This design was run with a modified .lib file in place of the original IHP SG13G2 PDK's. Gate delays, capacitances and power were changed (see the excerpt below), so these are not the results of the original IHP SG13G2. The PDK's .lef, .gds and wire RC files are unchanged.

### src/rtl/ingress_rx_buffer_pkg.sv
// Shared widths, FIFO entry layout and ingress FSM states for ingress_rx_buffer.
// Build option: define INGRESS_CUT_THROUGH_EN to release words before eop is buffered.
`ifndef DATA_WIDTH
`define DATA_WIDTH 8
`endif
`ifndef PORT_NUB_TOTAL
`define PORT_NUB_TOTAL 4
`endif

package ingress_rx_buffer_pkg;

    localparam int DATA_WIDTH = `DATA_WIDTH;
    localparam int PORT_NUB   = `PORT_NUB_TOTAL;
    localparam int PORT_WIDTH = (PORT_NUB > 1) ? $clog2(PORT_NUB) : 1;
    localparam int ENTRY_W    = DATA_WIDTH + 2;

    typedef enum logic [1:0] {
        ST_IDLE = 2'd0,
        ST_BODY = 2'd1,
        ST_DROP = 2'd2
    } rx_state_e;

    typedef struct packed {
        logic                  sop;
        logic                  eop;
        logic [DATA_WIDTH-1:0] data;
    } rx_entry_t;

endpackage

### src/rtl/ingress_rx_buffer_fifo.sv
// rx_word_fifo: synchronous FIFO with registered full/empty flags.
// Read data is the head entry, valid whenever empty_o is low.
module rx_word_fifo #(
    parameter int WIDTH = 10,
    parameter int DEPTH = 16
) (
    input  logic             clk,
    input  logic             rst_n,
    input  logic             wr_en_i,
    input  logic [WIDTH-1:0] wr_data_i,
    input  logic             rd_en_i,
    output logic [WIDTH-1:0] rd_data_o,
    output logic             full_o,
    output logic             empty_o
);

    localparam int AW = $clog2(DEPTH);

    logic [WIDTH-1:0] mem_q [DEPTH];
    logic [AW-1:0]    wptr_q;
    logic [AW-1:0]    rptr_q;
    logic [AW:0]      cnt_q;
    logic [AW:0]      cnt_d;
    logic             full_q;
    logic             empty_q;
    logic             do_wr;
    logic             do_rd;

    // A write into a full FIFO is legal only alongside a read.
    assign do_rd = rd_en_i & ~empty_q;
    assign do_wr = wr_en_i & (~full_q | do_rd);

    always_comb begin
        cnt_d = cnt_q;
        unique case ({do_wr, do_rd})
            2'b10:   cnt_d = cnt_q + 1'b1;
            2'b01:   cnt_d = cnt_q - 1'b1;
            default: cnt_d = cnt_q;
        endcase
    end

    always_ff @(posedge clk or negedge rst_n) begin
        if (!rst_n) begin
            wptr_q  <= '0;
            rptr_q  <= '0;
            cnt_q   <= '0;
            full_q  <= 1'b0;
            empty_q <= 1'b1;
        end else begin
            if (do_wr) wptr_q <= wptr_q + 1'b1;
            if (do_rd) rptr_q <= rptr_q + 1'b1;
            cnt_q   <= cnt_d;
            full_q  <= (cnt_d == (AW+1)'(DEPTH));
            empty_q <= (cnt_d == '0);
        end
    end

    always_ff @(posedge clk) begin
        if (do_wr) mem_q[wptr_q] <= wr_data_i;
    end

    assign rd_data_o = mem_q[rptr_q];
    assign full_o    = full_q;
    assign empty_o   = empty_q;

endmodule

### src/rtl/ingress_rx_buffer.sv
// Per-port ingress buffer: frames words into a local FIFO and releases one per owned TDM slot.
// Build option: INGRESS_CUT_THROUGH_EN (cut-through release); default is store-and-forward.
module ingress_rx_buffer
    import ingress_rx_buffer_pkg::*;
#(
    parameter int PORT_ID    = 0,
    parameter int FIFO_DEPTH = 16
) (
    input  logic                  clk,
    input  logic                  rst_n,
    input  logic                  rx_valid,
    output logic                  rx_ready,
    input  logic [DATA_WIDTH-1:0] rx_data,
    input  logic                  rx_sop,
    input  logic                  rx_eop,
    output logic                  wr_valid,
    output logic [DATA_WIDTH-1:0] wr_data,
    output logic                  wr_sop,
    output logic                  wr_eop,
    output logic [PORT_WIDTH-1:0] wr_dest,
    output logic                  drop_pulse,
    output logic                  trunc_pulse
);

    localparam int LW = $clog2(FIFO_DEPTH);
    localparam int FW = LW + 1;

    rx_state_e             st_q;
    logic [LW-1:0]         len_q;
    logic [FW-1:0]         frame_cnt_q;
    logic [PORT_WIDTH-1:0] slot_cnt_q;
    logic [PORT_WIDTH-1:0] dest_q;
    logic                  mid_q;
    logic                  wr_valid_q;
    logic [DATA_WIDTH-1:0] wr_data_q;
    logic                  wr_sop_q;
    logic                  wr_eop_q;
    logic                  drop_q;
    logic                  trunc_q;

    logic                  fifo_full;
    logic                  fifo_empty;
    logic                  fifo_wr;
    logic                  fifo_rd;
    logic [ENTRY_W-1:0]    rd_raw;
    rx_entry_t             wr_entry;
    rx_entry_t             rd_entry;
    logic                  xfer;
    logic [PORT_WIDTH-1:0] hdr_dest;
    logic                  dest_range_ok;
    logic                  hdr_bad;
    logic                  len_last;
    logic                  last_slot;
    logic                  frame_in;
    logic                  frame_out;
    logic                  eligible;

    assign rx_ready = (st_q == ST_DROP) | ~fifo_full;
    assign xfer     = rx_valid & rx_ready;
    assign hdr_dest = rx_data[PORT_WIDTH-1:0];
    assign len_last = (len_q == LW'(FIFO_DEPTH - 1));

    // Out-of-range codes exist only when PORT_NUB is not a power of two.
    if ((1 << PORT_WIDTH) > PORT_NUB) begin : g_rng
        assign dest_range_ok = (32'(hdr_dest) < 32'(PORT_NUB));
    end else begin : g_all
        assign dest_range_ok = 1'b1;
    end

    assign hdr_bad = (hdr_dest == PORT_WIDTH'(PORT_ID)) | ~dest_range_ok;

    always_comb begin
        fifo_wr  = 1'b0;
        frame_in = 1'b0;
        wr_entry = '0;
        unique case (st_q)
            ST_IDLE: begin
                fifo_wr  = xfer & rx_sop & ~hdr_bad;
                frame_in = fifo_wr & rx_eop;
                wr_entry = '{sop: 1'b1, eop: rx_eop, data: rx_data};
            end
            ST_BODY: begin
                fifo_wr  = xfer;
                frame_in = xfer & (rx_eop | len_last);
                wr_entry = '{sop: 1'b0, eop: rx_eop | len_last, data: rx_data};
            end
            default: begin
                fifo_wr  = 1'b0;
                frame_in = 1'b0;
            end
        endcase
    end

    always_ff @(posedge clk or negedge rst_n) begin
        if (!rst_n) begin
            st_q    <= ST_IDLE;
            len_q   <= '0;
            drop_q  <= 1'b0;
            trunc_q <= 1'b0;
        end else begin
            drop_q  <= 1'b0;
            trunc_q <= 1'b0;
            if (xfer) begin
                unique case (st_q)
                    ST_IDLE: begin
                        if (rx_sop) begin
                            len_q <= LW'(1);
                            if (hdr_bad) begin
                                drop_q <= 1'b1;
                                st_q   <= rx_eop ? ST_IDLE : ST_DROP;
                            end else if (!rx_eop) begin
                                st_q <= ST_BODY;
                            end
                        end
                    end
                    ST_BODY: begin
                        len_q <= len_q + 1'b1;
                        if (rx_eop) begin
                            st_q <= ST_IDLE;
                        end else if (len_last) begin
                            trunc_q <= 1'b1;
                            st_q    <= ST_DROP;
                        end
                    end
                    ST_DROP: begin
                        if (rx_eop) st_q <= ST_IDLE;
                    end
                    default: st_q <= ST_IDLE;
                endcase
            end
        end
    end

    rx_word_fifo #(
        .WIDTH (ENTRY_W),
        .DEPTH (FIFO_DEPTH)
    ) u_fifo (
        .clk       (clk),
        .rst_n     (rst_n),
        .wr_en_i   (fifo_wr),
        .wr_data_i (wr_entry),
        .rd_en_i   (fifo_rd),
        .rd_data_o (rd_raw),
        .full_o    (fifo_full),
        .empty_o   (fifo_empty)
    );

    assign rd_entry  = rd_raw;
    assign last_slot = (slot_cnt_q == PORT_WIDTH'(PORT_NUB - 1));

`ifdef INGRESS_CUT_THROUGH_EN
    assign eligible = 1'b1;
`else
    assign eligible = (frame_cnt_q != '0) | mid_q;
`endif

    assign fifo_rd   = (slot_cnt_q == PORT_WIDTH'(PORT_ID)) & ~fifo_empty & eligible;
    assign frame_out = fifo_rd & rd_entry.eop;

    always_ff @(posedge clk or negedge rst_n) begin
        if (!rst_n) begin
            slot_cnt_q  <= '0;
            frame_cnt_q <= '0;
            mid_q       <= 1'b0;
            dest_q      <= '0;
            wr_valid_q  <= 1'b0;
            wr_data_q   <= '0;
            wr_sop_q    <= 1'b0;
            wr_eop_q    <= 1'b0;
        end else begin
            slot_cnt_q  <= last_slot ? '0 : slot_cnt_q + 1'b1;
            frame_cnt_q <= frame_cnt_q + FW'(frame_in) - FW'(frame_out);
            wr_valid_q  <= fifo_rd;
            wr_data_q   <= fifo_rd ? rd_entry.data : '0;
            wr_sop_q    <= fifo_rd & rd_entry.sop;
            wr_eop_q    <= fifo_rd & rd_entry.eop;
            if (fifo_rd) mid_q <= ~rd_entry.eop;
            if (fifo_rd & rd_entry.sop) dest_q <= rd_entry.data[PORT_WIDTH-1:0];
        end
    end

    assign wr_valid    = wr_valid_q;
    assign wr_data     = wr_data_q;
    assign wr_sop      = wr_sop_q;
    assign wr_eop      = wr_eop_q;
    assign wr_dest     = dest_q;
    assign drop_pulse  = drop_q;
    assign trunc_pulse = trunc_q;

endmodule

### config.mk
export PLATFORM = ihp-sg13g2
export DESIGN_NAME = ingress_rx_buffer
export DESIGN_NICKNAME = d
export VERILOG_FILES = /design/src/rtl/ingress_rx_buffer_pkg.sv /design/src/rtl/ingress_rx_buffer_fifo.sv /design/src/rtl/ingress_rx_buffer.sv
export SDC_FILE = /design/constraint.sdc
export NUM_CORES = 1
export LEC_CHECK = 0
export ABC_AREA = 1
export BUFFER_PORTS_ARGS = -buffer_cell sg13g2_buf_4
export CAP_MARGIN = 5
export CORE_AREA = 25 25 196 199
export CTS_BUF_LIST = sg13g2_buf_4 sg13g2_buf_8 sg13g2_buf_16
export CTS_CLUSTER_SIZE = 7
export DETAILED_ROUTE_END_ITERATION = 6
export DIE_AREA = 0 0 221 224
export LIB_FILES = /design/modified/sg13g2_stdcell_typ_1p20V_25C.lib
export PLACE_DENSITY_LB_ADDON = 0.1
export SLEW_MARGIN = 20
export SYNTH_ARGS = -nofsm -noshare
export SYNTH_HDL_FRONTEND = slang
export SYNTH_HIERARCHICAL = 1
export SYNTH_SLANG_ARGS = --single-unit
### constraint.sdc
create_clock -name clk -period 3.5 [get_ports clk]
set_input_delay 1.05 -clock clk [delete_from_list [all_inputs] [get_ports clk]]
set_output_delay 1.05 -clock clk [all_outputs]
set_load 0.1 [all_outputs]
### ihp-sg13g2_excerpts/config.mk
# Some lines of ihp-sg13g2/config.mk
# The design's config.mk overrides what is set with ?=.
export DONT_USE_CELLS += \
sg13g2_lgcp_1 \
sg13g2_sighold \
sg13g2_slgcp_1 \
sg13g2_dfrbp_2
export IO_PLACER_V ?= Metal2
export IO_PLACER_H ?= Metal3
export CORE_MARGIN ?= 17.5
export PLACE_DENSITY ?= 0.65
export MIN_ROUTING_LAYER    ?= Metal2
export MAX_ROUTING_LAYER    ?= Metal5
### ihp-sg13g2_excerpts/tech.lef
# Some lines of ihp-sg13g2/lef/sg13g2_tech.lef
LAYER Metal1
  TYPE ROUTING ;
  DIRECTION HORIZONTAL ;
  PITCH 0.42 ;
  WIDTH 0.16 ;
END Metal1
LAYER Metal2
  TYPE ROUTING ;
  DIRECTION VERTICAL ;
  PITCH 0.48 ;
  WIDTH 0.20 ;
END Metal2
LAYER Metal3
  TYPE ROUTING ;
  DIRECTION HORIZONTAL ;
  PITCH 0.42 ;
  WIDTH 0.20 ;
END Metal3
LAYER Metal4
  TYPE ROUTING ;
  DIRECTION VERTICAL ;
  PITCH 0.48 ;
  WIDTH 0.20 ;
END Metal4
LAYER Metal5
  TYPE ROUTING ;
  DIRECTION HORIZONTAL ;
  PITCH 0.42 ;
  WIDTH 0.20 ;
END Metal5
# Some lines of ihp-sg13g2/lef/sg13g2_stdcell.lef
SITE CoreSite
  CLASS CORE ;
  SIZE 0.48 BY 3.78 ;
END CoreSite
### ihp-sg13g2_excerpts/setRC.tcl
# Some lines of ihp-sg13g2/setRC.tcl
# kohm/um and pF/um, for estimates until the routed wires are extracted.
set_layer_rc -layer Metal2 -resistance 2.53519E-03 -capacitance 1.69121E-04
set_layer_rc -layer Metal3 -resistance 1.54329E-03 -capacitance 1.82832E-04
set_layer_rc -layer Metal4 -resistance 6.31424E-04 -capacitance 1.66454E-04
set_layer_rc -layer Metal5 -resistance 6.84051E-04 -capacitance 8.57431E-05
set_wire_rc -signal -resistance 2.07259E-03 -capacitance 1.73072E-04
set_wire_rc -clock -resistance 2.48603E-03 -capacitance 1.44812E-04
### ihp-sg13g2_excerpts/modified/cells.lib
/* modified .lib: these are not the original PDK's values */
/* An excerpt, not the whole library; the values are the modified ones that the flow read. It holds,
   for a selection of cell families, the type with the most instances after synthesis (run 1). Some
   cells of the worst setup path after synthesis (run 1) are included. Some of that path's arcs have
   their delay table, with only the index points near the path's slews and loads. Where several
   tables fit an arc's edges, the slowest sets its delay; tables that set no delay on this path are
   left out. Further tables are examples, with their first few index points only. Everything else is
   left out. */
/* /design/modified/sg13g2_stdcell_typ_1p20V_25C.lib (modified) */
library (sg13g2_stdcell_typ_1p20V_25C) {
  delay_model : table_lookup;
  capacitive_load_unit (1,pf);
  leakage_power_unit : "1pW";
  time_unit : "1ns";
  voltage_unit : "1V";
  nom_voltage : 1.2;
  power_lut_template (POWER_7x7ds1) {
    variable_1 : input_transition_time;
    variable_2 : total_output_net_capacitance;
  }
  lu_table_template (TIMING_DELAY_7x7ds1) {
    variable_1 : input_net_transition;
    variable_2 : total_output_net_capacitance;
  }
  power_lut_template (passive_POWER_7x1ds1) {
    variable_1 : input_transition_time;
  }
  cell (sg13g2_a21oi_1) {
    area : 9.072;
    cell_leakage_power : 100.74;
    pin (Y) {
      direction : "output";
      function : "!((A1*A2)+B1)";
      timing () {
        related_pin : "B1";
        timing_sense : negative_unate;
        timing_type : combinational;
        when : "(A1 * !A2)";
        cell_rise (TIMING_DELAY_7x7ds1) {
          index_1 ("0.0186, 0.0966, 0.174");
          index_2 ("0.001, 0.0234");
          values ( \
            "0.0442518, 0.177882", \
            "0.0714742, 0.213119", \
            "0.0880628, 0.246723" \
          );
        }
      }
      internal_power () {
        related_pin : "B1";
        rise_power (POWER_7x7ds1) {
          index_1 ("0.0186, 0.0966, 0.174");
          index_2 ("0.001, 0.0234");
          values ( \
            "0.00134492, 0.00161325", \
            "0.00130927, 0.00146401", \
            "0.00140162, 0.0014181" \
          );
        }
      }
    }
    pin (A1) {
      direction : "input";
      capacitance : 0.00259197;
      rise_capacitance : 0.00256789;
      fall_capacitance : 0.00261605;
    }
    pin (A2) {
      direction : "input";
      capacitance : 0.00262256;
      rise_capacitance : 0.00266241;
      fall_capacitance : 0.00258272;
    }
    pin (B1) {
      direction : "input";
      capacitance : 0.00247533;
      rise_capacitance : 0.00253597;
      fall_capacitance : 0.0024147;
    }
  }
  cell (sg13g2_and2_1) {
    area : 9.072;
    cell_leakage_power : 103.208;
    pin (X) {
      direction : "output";
      function : "(A*B)";
      timing () {
        related_pin : "A";
        timing_sense : positive_unate;
        timing_type : combinational;
        cell_rise (TIMING_DELAY_7x7ds1) {
          index_1 ("0.0966, 0.174");
          index_2 ("0.001, 0.0234, 0.039");
          values ( \
            "0.156595, 0.26751, 0.336876", \
            "0.190181, 0.30241, 0.372136" \
          );
        }
      }
    }
    pin (A) {
      direction : "input";
      capacitance : 0.00244086;
      rise_capacitance : 0.0024426;
      fall_capacitance : 0.00243911;
    }
    pin (B) {
      direction : "input";
      capacitance : 0.00243468;
      rise_capacitance : 0.00248592;
      fall_capacitance : 0.00238343;
    }
  }
  cell (sg13g2_buf_2) {
    area : 9.072;
    cell_leakage_power : 134.343;
    pin (X) {
      direction : "output";
      function : "A";
    }
    pin (A) {
      direction : "input";
      capacitance : 0.00337885;
      rise_capacitance : 0.00343527;
      fall_capacitance : 0.00332242;
    }
  }
  cell (sg13g2_buf_8) {
    area : 23.5872;
    pin (X) {
      direction : "output";
      function : "A";
      timing () {
        related_pin : "A";
        timing_sense : positive_unate;
        timing_type : combinational;
        cell_rise (TIMING_DELAY_7x7ds1) {
          index_1 ("0.0186, 0.0966");
          index_2 ("0.001, 0.1872");
          values ( \
            "0.0888339, 0.20465", \
            "0.148949, 0.266635" \
          );
        }
      }
    }
    pin (A) {
      direction : "input";
      capacitance : 0.0110499;
      rise_capacitance : 0.0112344;
      fall_capacitance : 0.0108653;
    }
  }
  cell (sg13g2_dfrbpq_1) {
    area : 48.9888;
    cell_leakage_power : 408.413;
    pin (Q) {
      direction : "output";
      function : "IQ";
      timing () {
        related_pin : "CLK";
        timing_sense : non_unate;
        timing_type : rising_edge;
        cell_rise (TIMING_DELAY_7x7ds1) {
          index_1 ("0.0186, 0.0966, 0.174");
          index_2 ("0.001, 0.0234");
          values ( \
            "0.151623, 0.214909", \
            "0.188067, 0.251911", \
            "0.212965, 0.276693" \
          );
        }
      }
    }
    pin (CLK) {
      direction : "input";
      capacitance : 0.00296356;
      rise_capacitance : 0.0031772;
      fall_capacitance : 0.0027143;
      internal_power () {
        rise_power (passive_POWER_7x1ds1) {
          index_1 ("0.0186, 0.0966, 0.174");
          values ( \
            "0.00673855, 0.0065029, 0.00651901" \
          );
        }
      }
    }
    pin (D) {
      direction : "input";
      capacitance : 0.00151899;
      rise_capacitance : 0.0015082;
      fall_capacitance : 0.0015298;
    }
    pin (RESET_B) {
      direction : "input";
      capacitance : 0.00544273;
      rise_capacitance : 0.00545335;
      fall_capacitance : 0.00543387;
    }
    ff (IQ,IQN) {
      clear : "RESET_B'";
      clocked_on : "CLK";
      next_state : "D";
    }
  }
  cell (sg13g2_inv_1) {
    area : 5.4432;
    cell_leakage_power : 54.8128;
    pin (Y) {
      direction : "output";
      function : "!(A)";
    }
    pin (A) {
      direction : "input";
      capacitance : 0.00332624;
      rise_capacitance : 0.00338627;
      fall_capacitance : 0.00326622;
    }
  }
  cell (sg13g2_inv_8) {
    area : 18.144;
    pin (Y) {
      direction : "output";
      function : "!(A)";
      timing () {
        related_pin : "A";
        timing_sense : negative_unate;
        timing_type : combinational;
        cell_fall (TIMING_DELAY_7x7ds1) {
          index_1 ("0.0186, 0.0966, 0.174");
          index_2 ("0.001, 0.1872");
          values ( \
            "0.0274118, 0.124381", \
            "0.0534659, 0.202764", \
            "0.0665979, 0.261151" \
          );
        }
      }
    }
    pin (A) {
      direction : "input";
      capacitance : 0.0260428;
      rise_capacitance : 0.0265084;
      fall_capacitance : 0.0255772;
    }
  }
  cell (sg13g2_mux2_1) {
    area : 18.144;
    cell_leakage_power : 275.9;
    pin (X) {
      direction : "output";
      function : "(!S*A0)+(S*A1)";
      timing () {
        related_pin : "A0";
        timing_sense : positive_unate;
        timing_type : combinational;
        cell_rise (TIMING_DELAY_7x7ds1) {
          index_1 ("0.0186, 0.0966");
          index_2 ("0.001, 0.0234");
          values ( \
            "0.0948702, 0.179673", \
            "0.137516, 0.222718" \
          );
        }
      }
    }
    pin (A0) {
      direction : "input";
      capacitance : 0.00278055;
      rise_capacitance : 0.00282301;
      fall_capacitance : 0.00273808;
    }
    pin (A1) {
      direction : "input";
      capacitance : 0.00288461;
      rise_capacitance : 0.0029269;
      fall_capacitance : 0.00284232;
    }
    pin (S) {
      direction : "input";
      capacitance : 0.00505031;
      rise_capacitance : 0.00509659;
      fall_capacitance : 0.00500403;
    }
  }
  cell (sg13g2_nand2_1) {
    area : 7.2576;
    cell_leakage_power : 52.8096;
    pin (Y) {
      direction : "output";
      function : "!(A*B)";
      timing () {
        related_pin : "A";
        timing_sense : negative_unate;
        timing_type : combinational;
        cell_fall (TIMING_DELAY_7x7ds1) {
          index_1 ("0.0966, 0.174");
          index_2 ("0.001, 0.0234");
          values ( \
            "0.0841606, 0.263302", \
            "0.104579, 0.319905" \
          );
        }
      }
    }
    pin (A) {
      direction : "input";
      capacitance : 0.00346312;
      rise_capacitance : 0.00351317;
      fall_capacitance : 0.00341306;
    }
    pin (B) {
      direction : "input";
      capacitance : 0.00357374;
      rise_capacitance : 0.00371524;
      fall_capacitance : 0.00343224;
    }
  }
  cell (sg13g2_nor2_1) {
    area : 7.2576;
    cell_leakage_power : 53.071;
    pin (Y) {
      direction : "output";
      function : "!(A+B)";
      internal_power () {
        related_pin : "B";
        rise_power (POWER_7x7ds1) {
          index_1 ("0.0186, 0.0966");
          index_2 ("0.001, 0.0234");
          values ( \
            "0.00130969, 0.00155465", \
            "0.00126078, 0.00140614" \
          );
        }
      }
    }
    pin (A) {
      direction : "input";
      capacitance : 0.00258458;
      rise_capacitance : 0.00256035;
      fall_capacitance : 0.0026088;
    }
    pin (B) {
      direction : "input";
      capacitance : 0.0024812;
      rise_capacitance : 0.00254385;
      fall_capacitance : 0.00241854;
    }
  }
  cell (sg13g2_nor3_1) {
    area : 9.072;
    pin (Y) {
      direction : "output";
      function : "!(A+B+C)";
      timing () {
        related_pin : "C";
        timing_sense : negative_unate;
        timing_type : combinational;
        cell_rise (TIMING_DELAY_7x7ds1) {
          index_1 ("0.0186, 0.0966, 0.174");
          index_2 ("0.001, 0.0234, 0.039");
          values ( \
            "0.093449, 0.435035, 0.667279", \
            "0.135878, 0.485044, 0.718199", \
            "0.163876, 0.5366, 0.769223" \
          );
        }
      }
    }
    pin (A) {
      direction : "input";
      capacitance : 0.00255933;
      rise_capacitance : 0.00252461;
      fall_capacitance : 0.00259405;
    }
    pin (B) {
      direction : "input";
      capacitance : 0.00256892;
      rise_capacitance : 0.00256075;
      fall_capacitance : 0.0025771;
    }
    pin (C) {
      direction : "input";
      capacitance : 0.00246395;
      rise_capacitance : 0.00252975;
      fall_capacitance : 0.00239814;
    }
  }
  cell (sg13g2_o21ai_1) {
    area : 9.072;
    cell_leakage_power : 148.169;
    pin (Y) {
      direction : "output";
      function : "!((A1+A2)*B1)";
      timing () {
        related_pin : "A1";
        timing_sense : negative_unate;
        timing_type : combinational;
        cell_rise (TIMING_DELAY_7x7ds1) {
          index_1 ("0.0186, 0.0966");
          index_2 ("0.001, 0.0234");
          values ( \
            "0.0741941, 0.248226", \
            "0.105837, 0.284196" \
          );
        }
      }
    }
    pin (A1) {
      direction : "input";
      capacitance : 0.00401214;
      rise_capacitance : 0.00412237;
      fall_capacitance : 0.00390191;
    }
    pin (A2) {
      direction : "input";
      capacitance : 0.00397531;
      rise_capacitance : 0.00419777;
      fall_capacitance : 0.00375286;
    }
    pin (B1) {
      direction : "input";
      capacitance : 0.00381946;
      rise_capacitance : 0.00392655;
      fall_capacitance : 0.00371237;
    }
  }
  cell (sg13g2_or3_1) {
    area : 12.7008;
    cell_leakage_power : 101.196;
    pin (X) {
      direction : "output";
      function : "(A+B+C)";
      timing () {
        related_pin : "A";
        timing_sense : positive_unate;
        timing_type : combinational;
        cell_rise (TIMING_DELAY_7x7ds1) {
          index_1 ("0.0186, 0.0966, 0.174");
          index_2 ("0.001, 0.0234");
          values ( \
            "0.0923157, 0.189042", \
            "0.150782, 0.248072", \
            "0.190532, 0.289383" \
          );
        }
      }
    }
    pin (A) {
      direction : "input";
      capacitance : 0.00254235;
      rise_capacitance : 0.00255271;
      fall_capacitance : 0.00253199;
    }
    pin (B) {
      direction : "input";
      capacitance : 0.00247708;
      rise_capacitance : 0.00251309;
      fall_capacitance : 0.00244106;
    }
    pin (C) {
      direction : "input";
      capacitance : 0.00235502;
      rise_capacitance : 0.0024494;
      fall_capacitance : 0.00226064;
    }
  }
  cell (sg13g2_tiehi) {
    area : 7.2576;
    cell_leakage_power : 34.259;
    pin (L_HI) {
      direction : "output";
      function : "1";
    }
  }
  cell (sg13g2_xnor2_1) {
    area : 14.5152;
    cell_leakage_power : 223.982;
    pin (Y) {
      direction : "output";
      function : "!(A^B)";
      timing () {
        related_pin : "A";
        timing_sense : non_unate;
        timing_type : combinational;
        cell_rise (TIMING_DELAY_7x7ds1) {
          index_1 ("0.0186, 0.0966");
          index_2 ("0.001, 0.0234, 0.039");
          values ( \
            "0.069627, 0.238611, 0.353724", \
            "0.10488, 0.279786, 0.395365" \
          );
        }
      }
    }
    pin (A) {
      direction : "input";
      capacitance : 0.00663371;
      rise_capacitance : 0.00667288;
      fall_capacitance : 0.00659455;
    }
    pin (B) {
      direction : "input";
      capacitance : 0.00600421;
      rise_capacitance : 0.00602934;
      fall_capacitance : 0.00597907;
    }
  }
}
Results with the modified .lib:
## Word-level counts from Yosys, hierarchy flattened

Memory sizes are Yosys's and may differ from the RTL's.
Index checks and enable logic that the tools add are counted.

| storage, ports and cells | value |
|---|---|
| output and inout port bits | 16 |
| word-level logic and storage cells | 90 |
| RAM bits | 160 |
| memories kept | 1 |
| latch bits | 0 |
| register bits | 44 |
| memory bits (read-only) | 0 |
| bits of input ports | 13 |

Memory list:

| memory | depth | bits a word | read ports | clocked after memory_dff | write ports | RTL line | text |
|---|---|---|---|---|---|---|---|
| u_fifo.mem_q | 16 | 10 | 1 | 0 | 1 | ingress_rx_buffer_fifo.sv:19 | `logic [WIDTH-1:0] mem_q [DEPTH];` |

| operators by class | value |
|---|---|
| div/mod/pow operators | 0 |
| add/sub/neg operators | 8 |
| $mul | 0 |
| equality and inequality tests | 11 |
| magnitude comparators | 0 |
| shift operators | 0 |
| bitwise logic cells | 19 |
| mux-type cells | 26 |
| reductions and logical operators | 8 |

Operator list:

| cell | number |
|---|---|
| one-hot mux 10 bit (2 select lines) | 1 |
| two-way mux 2 bit | 8 |
| adder 4 x 1 -> 4 bit, second input constant | 3 |
| AND 1 bit | 11 |
| two-way mux 1 bit | 10 |
| one-hot mux 5 bit (2 select lines) | 1 |
| two-way mux 8 bit | 1 |
| one-hot mux 4 bit (2 select lines) | 1 |
| == test 2 bit, second input constant | 3 |
| logical NOT 2 bit | 3 |
| inequality test 3 bit, second input constant | 2 |
| one-hot mux 2 bit (3 select lines) | 1 |
| adder 5 x 1 -> 5 bit | 1 |
| adder 5 x 1 -> 5 bit, second input constant | 1 |
| == test 5 bit, second input constant | 1 |
| logical NOT 5 bit | 1 |
| AND reduction 5 bit | 1 |
| nonzero test 5 bit | 1 |
| subtractor 5 x 1 -> 5 bit | 1 |
| subtractor 5 x 1 -> 5 bit, second input constant | 1 |
| == test 2 x 1 -> 1 bit, second input constant | 2 |
| == test 4 bit, second input constant | 1 |
| two-way mux 4 bit | 1 |
| inequality test 2 bit, second input constant | 2 |
| other kinds (6) | 13 |

## Longest topological paths before layout

Gate-level depths: netlist (run 1).

| depth | value |
|---|---|
| word-level depth | 10 |
| depth in mapped cells | 16 |
| depth with buffers taken out | 15 |

## Hierarchy

Netlist (run 1), hierarchy kept.

By module, submodules not included:

| module | instances | sequential area each (µm²) | area each (µm²) | cells an instance |
|---|---|---|---|---|
| rx_word_fifo | 1 | 8573.0 | 14960.7 | 895 |
| ingress_rx_buffer | 1 | 1420.7 | 2480.2 | 150 |

## Worst setup path after synthesis (run 1)

No wires, ideal clock.

| path | value |
|---|---|
| path kind | input to register |
| start | input rx_sop |
| end | memory u_fifo.mem_q[7][2] |
| required time | 3.380 ns |
| slack | 0.585 ns |
| setup time | 0.120 ns |
| stages | 14 |
| path buffers | 3 |
| arrival time | 2.795 ns |
| cell sequence | inv_1 nor3_1 nand2_1 a21oi_2 inv_1 a21oi_2 buf_8 inv_8 nor3_2 and2_1 buf_4 buf_8 nor2_1 a21oi_1 |

| on the way | value |
|---|---|
| word-level cells in the longest chain between the ends | 6 |

RTL lines:

| item | RTL line | text |
|---|---|---|
| start, declared | ingress_rx_buffer.sv:14 | `input logic rx_sop,` |
| AND 1 bit (2 in a row) | ingress_rx_buffer.sv:78 | `fifo_wr = xfer & rx_sop & ~hdr_bad;` |
| one-hot mux 1 bit (2 select lines) | ingress_rx_buffer.sv:76 | `unique case (st_q)` |
| net fifo_wr | ingress_rx_buffer.sv:43 | `logic fifo_wr;` |
| AND 1 bit | ingress_rx_buffer_fifo.sv:31 | `assign do_wr = wr_en_i & (~full_q \| do_rd);` |
| two-way mux 1 bit | ingress_rx_buffer_fifo.sv:59 | `if (do_wr) mem_q[wptr_q] <= wr_data_i;` |
| two-way mux 1 bit (implied by the code) | ingress_rx_buffer_fifo.sv:59 |  |
| end, declared | ingress_rx_buffer_fifo.sv:19 |  |

The timed path passes the listed nets, and every way through them passes these cells.

## Worst setup path in the final report (run 1)

| path | value |
|---|---|
| start | input rx_sop |
| end | memory u_fifo.mem_q[15][8] |

Same word-level chain as after synthesis.

## The excerpt's cells in the synthesized netlist (run 1)

Instances and area:

| cell type | number | total area (µm²) |
|---|---|---|
| a21oi_1 | 210 | 1905.1 |
| nor2_1 | 210 | 1524.1 |
| dfrbpq_1 | 204 | 9993.7 |
| inv_1 | 72 | 391.9 |
| o21ai_1 | 53 | 480.8 |
| buf_2 | 37 | 335.7 |
| nand2_1 | 26 | 188.7 |
| xnor2_1 | 14 | 203.2 |
| nor3_1 | 12 | 108.9 |
| and2_1 | 7 | 63.5 |
| buf_8 | 6 | 141.5 |
| mux2_1 | 5 | 90.7 |
| inv_8 | 1 | 18.1 |
| or3_1 | 1 | 12.7 |
| tiehi | 1 | 7.3 |
| types not in the excerpt (19) | 186 | 1975.0 |
| total | 1045 | 17441.0 |

## Slew, load and delay along the worst setup path after synthesis (run 1)

No wires, ideal clock.

| launch | value |
|---|---|
| path kind | input to register |
| input arrival | 1.0500 ns |

Arc by arc:

| cell type | timing arc | edges | input transition (ns) | fanout | load capacitance (pF) | arc delay (ns) | arrival at the output (ns) |
|---|---|---|---|---|---|---|---|
| inv_1 | A -> Y | rise -> fall | 0.0000 | 2 | 0.0074 | 0.0489 | 1.0989 |
| nor3_1 | C -> Y | fall -> rise | 0.0439 | 1 | 0.0035 | 0.1458 | 1.2447 |
| nand2_1 | A -> Y | rise -> fall | 0.1507 | 1 | 0.0050 | 0.1354 | 1.3801 |
| a21oi_2 | A1 -> Y | fall -> rise | 0.1014 | 8 | 0.0312 | 0.1635 | 1.5436 |
| inv_1 | A -> Y | rise -> fall | 0.1600 | 2 | 0.0073 | 0.1305 | 1.6741 |
| a21oi_2 | B1 -> Y | fall -> rise | 0.0929 | 1 | 0.0112 | 0.0974 | 1.7716 |
| buf_8 | A -> X | rise -> rise | 0.0836 | 8 | 0.0508 | 0.1703 | 1.9419 |
| inv_8 | A -> Y | rise -> fall | 0.0652 | 4 | 0.0184 | 0.0549 | 1.9968 |
| nor3_2 | C -> Y | fall -> rise | 0.0362 | 4 | 0.0098 | 0.1555 | 2.1524 |
| and2_1 | A -> X | rise -> rise | 0.1696 | 1 | 0.0050 | 0.2082 | 2.3606 |
| buf_4 | A -> X | rise -> rise | 0.0622 | 3 | 0.0250 | 0.1812 | 2.5417 |
| buf_8 | A -> X | rise -> rise | 0.0691 | 10 | 0.0254 | 0.1431 | 2.6848 |
| nor2_1 | B -> Y | rise -> fall | 0.0452 | 1 | 0.0024 | 0.0561 | 2.7409 |
| a21oi_1 | B1 -> Y | fall -> rise | 0.0377 | 1 | 0.0015 | 0.0540 | 2.7949 |

| end of the path | value |
|---|---|
| arrival time | 2.7949 ns |
| required time | 3.3797 ns |
| slack | 0.5848 ns |

Results with the modified .lib:
==> parameters.txt, run 1 <==
Parameter                              Value

Worst setup path
  Critical Path Start ... rx_sop
  Worst reg-to-reg path cell count ... 10
  Critical path fanouts, max ... 8
  Crit Path Class ... primary input to register
  Standard cell with the maximum stage delay on the critical path ... sg13g2_nor2_2
  CP Cell Sequence ... buf_4 > inv_1 > nor3_1 > nand2_1 > a21oi_2 > inv_1 > a21oi_2 > nand3_1 > nor2_2 > buf_1 > nor2_1 > a21oi_1
  Delay of the slowest cell on the worst path ... 0.37 ns
  Type of element launching the critical path ... primary input
  Arrival time of the worst setup path ... 3.32 ns
  Launching point of the worst reg2reg path ... u_fifo/rptr_q[1]
  Required time at the worst-slack endpoint ... 3.92 ns
  Type of element capturing the critical path ... register

Cells and area
  Number of diodes ... 0
  Final-stage net count ... 1324
  Filler cell count ... 1301
  P&R area growth vs syn ... 19.20%
  Most frequent cells in the layout ... sg13g2_nor2_1, sg13g2_a21oi_1, sg13g2_dfrbpq_1
  Ratio of cells with drive above 1 in the final layout ... 0.09673
  Utilization of the core after routing ... 0.7173

Logic synthesis
  Average instance area after synthesis ... 16.69 um^2
  Total of flip-flops plus latches after synthesis ... 204
  Yosys warns ... 4
  Cell types occupying the most area after synthesis ... sg13g2_dfrbpq_1, sg13g2_a21oi_1, sg13g2_nor2_1
  Area of the mapped netlist ... 17440 um^2
  Proportion of netlist area held by the largest area contributor ... 0.5730
  Most area-hungry cell type in the Yosys netlist ... sg13g2_dfrbpq_1
  Portion of the post-synthesis area used by sequential elements ... 0.5730
  Synthesized instance count ... 1045
  Prevailing post-synth register cell ... sg13g2_dfrbpq_1
  Cell variety after synth ... 34

Detailed routing
  Number of vias per cell ... 5.901
  Initial detailed-routing violation count ... 535
  Metal4 wirelength from detailed routing ... 1213 um
  WL per Instance ... 24.87 um
  DRC violations left ... 0
  Total detailed-routing wirelength ... 32650 um
  DRT Pass-1 Iters ... 4
  Wire length on Metal2 ... 18160 um
  Via count ... 7748
  Metal3 routed wirelength ... 13270 um
  Detail Route Antenna Nets ... 0

Clock network
  Number of buffers added to fix hold violations after cts ... 0
  Clock slew seen by the registers of the worst setup and hold paths ... 0.04 ns
  Number of sinks driven by the clock tree ... 204
  Maximum level of the CTS H-tree ... 3
  Deepest clock path buffer count ... 3
  Clock tree from TritonCTS ... built
  Clock latency reported for the late side of the worst-skew pair ... 0.55 ns
  CTS root buffer ... sg13g2_buf_8
  # Post-CTS Setup Buffers ... 0
  Inserted Clock Buffers ... 39
  Number of cells upsized or downsized after cts ... 0

Global route
  Pin count of the biggest net entering global routing ... 9
  Total track usage ... 0.08841
  Wire length of the first global-routing pass ... 51680 um
  Via count of the first global-routing pass ... 7741
  Congestion Overflow GR ... 0
  Antenna violations before repair ... 0

Pwr
  Combinational cell fraction of total power ... 0.295
  Proportion of power drawn by flip-flops and latches ... 0.433
  Switching pwr ... 2.773 mW
  Power after layout ... 7.346 mW
  Clk pwr share ... 0.272
  Leakage dissipation ... 433.4 nW
  Switching Fraction ... 0.3774
  Areal power density over the cells ... 353.3 nW/um^2
  Worst voltage drop across the vdd grid ... 4821 uV
  Power Internal ... 4.573 mW

Placed design
  Final HPWL from detailed placement ... 24690 um
  Final estimated routing congestion in global placement ... 0.4872
  Number of I/O port buffers ... 28
  Worst slack at placement ... 0.07316 ns

STA
  Max Slew Vio Count ... 0
  Final hold slack ... 0.2966 ns
  Crit share post-route ... 0.8282
  Rel. slew slack ... 0.8334
  Unrepaired setup endpoints after global routing ... false
  Final worst setup slack ... 0.6013 ns
  TNS Setup ... 0 ns
  Worst setup skew after layout ... 0.01165 ns
  Slew of the pin with the lowest slew margin ... 0.4178 ns
  Time the worst path needs with I/O delays and setup ... 2.899 ns
  Number of hold-slack violations in the final timing report ... 0
  Endpoints failing setup ... 0
  Achievable frequency ... 345.0 MHz
  Pins over their fanout limit ... 0

Floorplanning
  I/O pin count ... 29
  Die Span X ... 221 um
  TAP cells ... 0
  Area of the placeable core ... 28990 um^2
  Total die area ... 49500 um^2
  Die outline height ... 224 um
  Number of placement rows ... 45
  Initial cell density of the core ... 0.6018

Worst hold path
  Path category of the worst min-delay check ... register to register
  Min-delay src ... slot_cnt_q[1]
  Hold depth ... 1

Job
  Number of maximum-capacitance constraint violations ... 0

Run status
  Status ... complete, no violations
==> logic make-up after synthesis <==
family	share of synthesized area
xor gates and xnor gates	0.01332
muxes	0.005202
AOI/OAI and AO/OA	0.1783
buffers and inverters	0.06814
and+or+nand+nor	0.1617
other	0.0004161
DFF	0.5730
==> area by class of cell <==
type	count	area (um^2)	share of cell area
sequential	204	9994	0.4807
multi-input combinational	687	6252	0.3007
clock buffer	41	1664	0.08002
timing repair buffer	138	1232	0.05925
tie	160	1161	0.05585
inverter	81	471.7	0.02269
clock inverter	2	16.33	0.0007854
==> power groups by stage <==
stage                     Combinational (mW)  Sequential [mW]  Clock (mW)
after global routing                    2.46             3.25        2.10
after floorplan                         1.29             3.27           0
after CTS                               2.17             3.18        2.01
final                                   2.17             3.18        2.00
after detailed placement                2.15             3.20           0
after global placement                  2.08             3.18           0
==> Yosys cell counts, types with 2 or more instances <==
master and number:
sg13g2_buf_1 25, sg13g2_o21ai_1 53, sg13g2_xor2_1 2, sg13g2_nor2_1 210, sg13g2_nor3_2 4, sg13g2_nand2_1 26, sg13g2_a22oi_1 23, sg13g2_nand3_1 18
sg13g2_and2_1 7, sg13g2_buf_8 6, sg13g2_nor3_1 12, sg13g2_buf_4 4, sg13g2_nor2b_1 22, sg13g2_nand2_2 5, sg13g2_a221oi_1 22, sg13g2_dfrbpq_1 204
sg13g2_nor2_2 10, sg13g2_buf_2 37, sg13g2_a21o_1 3, sg13g2_xnor2_1 14, sg13g2_inv_2 7, sg13g2_a21oi_1 210, sg13g2_mux2_1 5, sg13g2_nand2b_1 20
sg13g2_inv_1 72, sg13g2_a21oi_2 8, sg13g2_nor2b_2 9
==> registers in the layout (all words and copies together) (netlist names) <==
register        flops
drop_pulse          1
frame_cnt_q         5
len_q               4
mid_q               1
slot_cnt_q          2
st_q                2
trunc_pulse         1
u_fifo/cnt_q        5
u_fifo/empty_o      1
u_fifo/full_o       1
u_fifo/mem_q      160
u_fifo/rptr_q       4
u_fifo/wptr_q       4
wr_data             8
wr_dest             2
wr_eop              1
wr_sop              1
wr_valid            1
==> metal layers <==
layer | vias to the layer above | part of all wire | track usage
Metal5 | - | 0 | 0
Metal3 | 169 | 0.41 | 0.1321
Metal2 | 3538 | 0.56 | 0.2282
Metal1 | 4041 | - | -
Metal4 | 0 | 0.037 | 0.003058
==> critical path: cells and delay by family <==
family	cells	cell delay [ns]
and+or+nand+nor	5	1.17
AOI/OAI and AO/OA	3	0.45
buffers and inverters	4	0.65
==> final timing paths <==
check / to / slack [ns]
worst min register to register: slot_cnt_q[1] / 0.30
worst max-delay path: u_fifo/mem_q[15][8] / 0.60
max in group asynchronous: u_fifo/wptr_q[3] / 1.96
min in group asynchronous: wr_data[1] / 0.79
worst max register to register: wr_data[5] / 0.77
worst min-delay path: slot_cnt_q[1] / 0.30
==> metrics by stage <==
stage / area [um^2] / std cells
5_1_grt: 20790 / 1313
6_report: 20790 / 1313
4_1_cts: 20790 / 1313
2_1_floorplan: 18600 / 1204
3_3_place_gp: 19110 / 1270
3_5_place_dp: 19110 / 1270
Note: power is estimated with default switching activity, not from simulation.
==> run 2: changes to the inputs <==
==> constraint.sdc (replaced) <==
create_clock -name clk -period 2.69 [get_ports clk]
set_input_delay 0.807 -clock clk [delete_from_list [all_inputs] [get_ports clk]]
set_output_delay 0.807 -clock clk [all_outputs]
set_load 0.1 [all_outputs]
Results with the modified .lib:
==> run 2 against run 1 <==
- combinational power up 36%
- die area unchanged
- count of clock-buffer cells in the layout did not move
- clock power is 30% higher
- non-clock buffer count rose by 34
- global-route usage increased by 0.051 points
- cell count up 2.6%
==> parameters.txt, run 2 (synthesized netlist as in run 1, its figures left out) <==
Parameter                              Value

STA
  Worst setup skew after layout ... 0.009984 ns
  Time the worst path needs with I/O delays and setup ... 2.560 ns
  Rel. slew slack ... 0.8336
  Crit share post-route ... 0.9516
  Unrepaired setup endpoints after global routing ... true
  Max Slew Vio Count ... 0
  Endpoints failing setup ... 0
  Final worst setup slack ... 0.1302 ns
  Achievable frequency ... 390.7 MHz
  Slew of the pin with the lowest slew margin ... 0.4173 ns
  TNS Setup ... 0 ns
  Pins over their fanout limit ... 0
  Number of hold-slack violations in the final timing report ... 0

Worst setup path
  Critical path fanouts, max ... 6
  Flop2flop setup slack ... 0.21 ns
  Critical Path Start ... rx_sop
  Required time at the worst-slack endpoint ... 3.12 ns
  Launching point of the worst reg2reg path ... u_fifo/rptr_q[1]
  Delay of the slowest cell on the worst path ... 0.32 ns
  Type of element launching the critical path ... primary input
  Type of element capturing the critical path ... register
  CP Cell Sequence ... buf_4 > inv_1 > nor3_1 > nand2_1 > a21oi_2 > inv_1 > a21oi_2 > inv_8 > nor3_2 > inv_2 > nor2b_2 > buf_2 > nor2_1 > a21oi_1
  Endpoint of the worst register-to-register path ... wr_data[5]
  Standard cell with the maximum stage delay on the critical path ... sg13g2_nor2b_2
  Arrival time of the worst setup path ... 2.99 ns
  Crit Path Class ... primary input to register
  Worst reg-to-reg path cell count ... 10

Placed design
  Final estimated routing congestion in global placement ... 0.4837
  Worst slack at placement ... -0.4640 ns
  Number of I/O port buffers ... 28
  Final HPWL from detailed placement ... 25000 um
  Cell total after placement ... 1298
  Total cell area at the placement stage ... 19480 um^2

Cells and area
  Utilization of the core after routing ... 0.7339
  Final instance area ... 21270 um^2
  Number of diodes ... 0
  Final-stage net count ... 1358
  Most common library cell in the layout ignoring fill and taps ... sg13g2_a21oi_1
  Filler cell count ... 1260
  Largest register FFs ... 160
  Ratio of cells with drive above 1 in the final layout ... 0.1255
  Most frequent cells in the layout ... sg13g2_a21oi_1, sg13g2_nor2_1, sg13g2_dfrbpq_1
  Top register by number of flip-flops ... u_fifo/mem_q
  P&R area growth vs syn ... 21.96%
  Non-filler cells in the finished layout ... 1347

Global route
  Gr busiest metal ... Metal2
  Total track usage ... 0.08892
  Metal3 routing resource usage after global routing ... 0.1344
  Congestion Overflow GR ... 0
  Via count of the first global-routing pass ... 7765
  Metal2 Resource Use GR ... 0.2258
  Metal4 Usage GRT ... 0.004893
  Antenna violations before repair ... 0
  Pin count of the biggest net entering global routing ... 9
  Wire length of the first global-routing pass ... 51700 um

Floorplanning
  Total die area ... 49500 um^2
  Initial cell density of the core ... 0.6018
  Number of placement rows ... 45
  Area of the placeable core ... 28990 um^2
  Die outline height ... 224 um
  Die Span X ... 221 um
  I/O pin count ... 29
  TAP cells ... 0

Pwr
  Areal power density over the cells ... 455.2 nW/um^2
  Worst voltage drop across the vdd grid ... 6489 uV
  Leakage dissipation ... 427.8 nW

Clock network
  Clock latency reported for the late side of the worst-skew pair ... 0.55 ns
  Maximum level of the CTS H-tree ... 3
  CTS root buffer ... sg13g2_buf_8
  Deepest clock path buffer count ... 3
  Clock tree from TritonCTS ... built
  Number of sinks driven by the clock tree ... 204
  Clock slew seen by the registers of the worst setup and hold paths ... 0.04 ns
  Inserted Clock Buffers ... 39

Detailed routing
  Via count ... 7887
  Number of vias per cell ... 5.855
  DRC violations left ... 0
  Total detailed-routing wirelength ... 33160 um
  Detail Route Antenna Nets ... 0
  DRT Pass-1 Iters ... 5
  WL per Instance ... 24.62 um
  Initial detailed-routing violation count ... 445

Worst hold path
  Hold depth ... 1
  Min-delay src ... slot_cnt_q[1]
  End of the worst hold path ... slot_cnt_q[1]
  Path category of the worst min-delay check ... register to register

Run status
  Status ... complete, no violations

Job
  Number of maximum-capacitance constraint violations ... 0
run 2: layout make-up:
type / instances / area (um^2) / share of cell area
clock buffers: 41 / 1664 / 0.07822
repair buffers: 172 / 1704 / 0.08009
inverters: 81 / 473.6 / 0.02226
tie cells: 160 / 1161 / 0.05459
clock inverters: 2 / 16.33 / 0.0007677
flip-flops and latches: 204 / 9996 / 0.4699
multi-input cells: 687 / 6258 / 0.2942
run 2: where the power goes:
| group | switching, mW | internal, mW |
|---|---|---|
| clock network | 1.05 | 1.55 |
| logic | 2.10 | 0.854 |
| registers | 0.506 | 3.62 |
| total | 3.66 | 6.02 |
run 2: critical path, delay by kind of cell:
kind,cells,cell delay (ns)
AOI/OAI and AO/OA,3,0.43
buffers and inverters,6,0.85
and+or+nand+nor,5,0.88
run 2: per-stage QoR:
stage / hold WS, ns / total power [mW]
floorplan: 0.2598 / 5.922
detailed placement: 0.2864 / 7.045
global placement: 0.2751 / 6.938
global route: 0.3093 / 10.28
CTS: 0.3007 / 9.673
finish: 0.2964 / 9.684
run 2: worst max path at each step:
stage | end | slack [ns] | cells after the start
6_report | u_fifo/mem_q[1][9] | 0.13 | 14
5_1_grt | u_fifo/mem_q[1][1] | -0.01 | 14
3_3_place_gp | u_fifo/mem_q[9][8] | -0.34 | 14
4_1_cts | wr_data[5] | 0.09 | 10
2_1_floorplan | u_fifo/mem_q[7][2] | 0.02 | 14
3_5_place_dp | u_fifo/mem_q[2][0] | -0.46 | 14
run 2: timing repair:
action / in CTS / in global routing
setup buffers: 0 / 6
endpoints found under the setup margin: 1 / 33
resized for setup: 1 / 9
hold buffers: 0 / 0
gates cloned: 0 / 0
pin swaps: 0 / 1
run 2: metal layers:
layer | vias to the layer above | wire, um | share of wire
Metal3 | 201 | 13650 | 0.41
Metal2 | 3581 | 18080 | 0.55
Metal1 | 4105 | - | -
Metal5 | - | 0 | 0
Metal4 | 0 | 1430 | 0.043
==> run 3: changes to the inputs <==
--- a/config.mk
+++ b/config.mk
@@ -15,6 +15,7 @@
 export DIE_AREA = 0 0 221 224
 export LIB_FILES = /design/modified/sg13g2_stdcell_typ_1p20V_25C.lib
 export PLACE_DENSITY_LB_ADDON = 0.1
+export RECOVER_POWER = 50
 export SLEW_MARGIN = 20
 export SYNTH_ARGS = -nofsm -noshare
 export SYNTH_HDL_FRONTEND = slang
Results with the modified .lib:
==> run 3 against run 2 <==
- count of clock-buffer cells in the layout unchanged
- die area unchanged
- maximum frequency unchanged
- sequential power about the same
- via count about the same
- global-route usage unchanged
- wire length about the same
- clock skew about the same
- critical path depth unchanged
- critical endpoint unchanged
==> parameters.txt, run 3 (synthesized netlist as in run 1, its figures left out) <==
Parameter                              Value

Cells and area
  Most common library cell in the layout ignoring fill and taps ... sg13g2_a21oi_1
  Ratio of cells with drive above 1 in the final layout ... 0.1240
  Non-filler cells in the finished layout ... 1347
  Top register by number of flip-flops ... u_fifo/mem_q
  Final-stage net count ... 1358
  Number of diodes ... 0
  P&R area growth vs syn ... 21.91%
  Final instance area ... 21260 um^2
  Most frequent cells in the layout ... sg13g2_a21oi_1, sg13g2_nor2_1, sg13g2_dfrbpq_1
  Largest register FFs ... 160
  Filler cell count ... 1260

Worst setup path
  Required time at the worst-slack endpoint ... 3.12 ns
  Delay of the slowest cell on the worst path ... 0.32 ns
  Critical path fanouts, max ... 6
  Crit Path Class ... primary input to register
  Type of element launching the critical path ... primary input
  Arrival time of the worst setup path ... 2.99 ns
  Standard cell with the maximum stage delay on the critical path ... sg13g2_nor2b_2
  Delay-heaviest family, CP ... simple AND/OR/NAND/NOR gates
  Buffer and inverter count on the worst path ... 6
  Type of element capturing the critical path ... register
  CP Cell Sequence ... buf_4 > inv_1 > nor3_1 > nand2_1 > a21oi_2 > inv_1 > a21oi_2 > inv_8 > nor3_2 > inv_2 > nor2b_2 > buf_2 > nor2_1 > a21oi_1

Pwr
  Areal power density over the cells ... 455.4 nW/um^2
  Power after layout ... 9.683 mW
  Leakage dissipation ... 427.8 nW
  Worst voltage drop across the vdd grid ... 6489 uV

Placed design
  Final estimated routing congestion in global placement ... 0.4837
  Cell total after placement ... 1298
  Number of I/O port buffers ... 28
  Total cell area at the placement stage ... 19480 um^2
  Final HPWL from detailed placement ... 25000 um

Detailed routing
  Metal4 wirelength from detailed routing ... 1430 um
  WL per Instance ... 24.62 um
  Metal3 routed wirelength ... 13650 um
  Highest metal layer with signal wires ... Metal4
  Total detailed-routing wirelength ... 33160 um
  Detail Route Antenna Nets ... 0
  Initial detailed-routing violation count ... 446
  DRT Pass-1 Iters ... 5
  DRC violations left ... 0
  Wire length on Metal2 ... 18080 um
  Via count ... 7884
  Number of vias per cell ... 5.853

Floorplanning
  Die outline height ... 224 um
  Number of placement rows ... 45
  Total die area ... 49500 um^2
  Initial cell density of the core ... 0.6018
  Area of the placeable core ... 28990 um^2
  Die Span X ... 221 um
  I/O pin count ... 29
  TAP cells ... 0

Global route
  Congestion Overflow GR ... 0
  Via count of the first global-routing pass ... 7765
  Wire length of the first global-routing pass ... 51700 um
  Total track usage ... 0.08892
  Pin count of the biggest net entering global routing ... 9
  Antenna violations before repair ... 0

STA
  Max Slew Vio Count ... 0
  Crit share post-route ... 0.9516
  Achievable frequency ... 390.7 MHz
  Worst setup skew after layout ... 0.01008 ns
  Rel. slew slack ... 0.8325
  Number of hold-slack violations in the final timing report ... 0
  Unrepaired setup endpoints after global routing ... true
  Slew of the pin with the lowest slew margin ... 0.4201 ns
  Time the worst path needs with I/O delays and setup ... 2.560 ns
  Endpoints failing setup ... 0
  TNS Setup ... 0 ns
  Final hold slack ... 0.2964 ns
  Pins over their fanout limit ... 0

Run status
  Status ... complete, no violations

Clock network
  Clock tree from TritonCTS ... built
  CTS root buffer ... sg13g2_buf_8
  Inserted Clock Buffers ... 39
  Maximum level of the CTS H-tree ... 3
  Deepest clock path buffer count ... 3
  Clock slew seen by the registers of the worst setup and hold paths ... 0.04 ns
  Clock latency reported for the late side of the worst-skew pair ... 0.55 ns
  Number of sinks driven by the clock tree ... 204

Job
  Number of maximum-capacitance constraint violations ... 0

Worst hold path
  Path category of the worst min-delay check ... register to register
==> run 3: layout make-up <==
cell class | instances | area (um^2) | area share
inverter | 81 | 473.6 | 0.02227
tie | 160 | 1161 | 0.05461
timing repair buffer | 172 | 1695 | 0.07970
clock buffer | 41 | 1664 | 0.07825
sequential | 204 | 9996 | 0.4701
multi-input combinational | 687 | 6258 | 0.2943
clock inverter | 2 | 16.33 | 0.0007680
==> run 3: stage by stage <==
stage          worst slack [ns]    util
2_1_floorplan           0.01780       -
3_3_place_gp            -0.3411  0.6722
3_5_place_dp            -0.4640  0.6722
4_1_cts                 0.09063  0.7302
5_1_grt                -0.01032  0.7336
6_report                 0.1302  0.7336
==> run 3: path summary, 6_finish.rpt <==
| path | start | slack (ns) | depth (start not counted) | endpoint |
|---|---|---|---|---|
| max | rx_sop | 0.13 | 14 | u_fifo/mem_q[1][9] |
| min | slot_cnt_q[1] | 0.30 | 1 | slot_cnt_q[1] |
| max reg2reg | u_fifo/rptr_q[1] | 0.21 | 10 | wr_data[5] |
| min reg2reg | slot_cnt_q[1] | 0.30 | 1 | slot_cnt_q[1] |
| max in group asynchronous | rst_n | 1.20 | 3 | u_fifo/cnt_q[1] |
| min in group asynchronous | rst_n | 0.82 | 1 | wr_data[1] |
==> run 3: worst reg2reg max path: stages, from the launching register on <==
cell             delay (ns)
sg13g2_dfrbpq_1        0.33
sg13g2_inv_2           0.15
sg13g2_nor2_2          0.17
sg13g2_buf_2           0.25
sg13g2_buf_2           0.30
sg13g2_buf_1           0.29
sg13g2_a22oi_1         0.12
sg13g2_a21oi_1         0.12
sg13g2_nor3_1          0.11
sg13g2_nor2_1          0.25
sg13g2_nor2b_1         0.24
==> run 3: routing by layer <==
metal   vias to the layer above  global-route usage
Metal1                     4104                   -
Metal2                     3579              0.2258
Metal3                      201              0.1344
Metal4                        0            0.004893
Metal5                        -                   0
==> run 3: power by group <==
group / internal (mW) / total, mW / switching, mW
combinational: 0.854 / 2.96 / 2.10
sequential: 3.62 / 4.12 / 0.506
clock: 1.55 / 2.60 / 1.05
==> run 3: repair_timing <==
item	CTS	global route
hold buffers	0	0
setup endpoints to repair	1	33
pin swaps	0	1
setup buffers	0	6
gates resized for setup	1	9
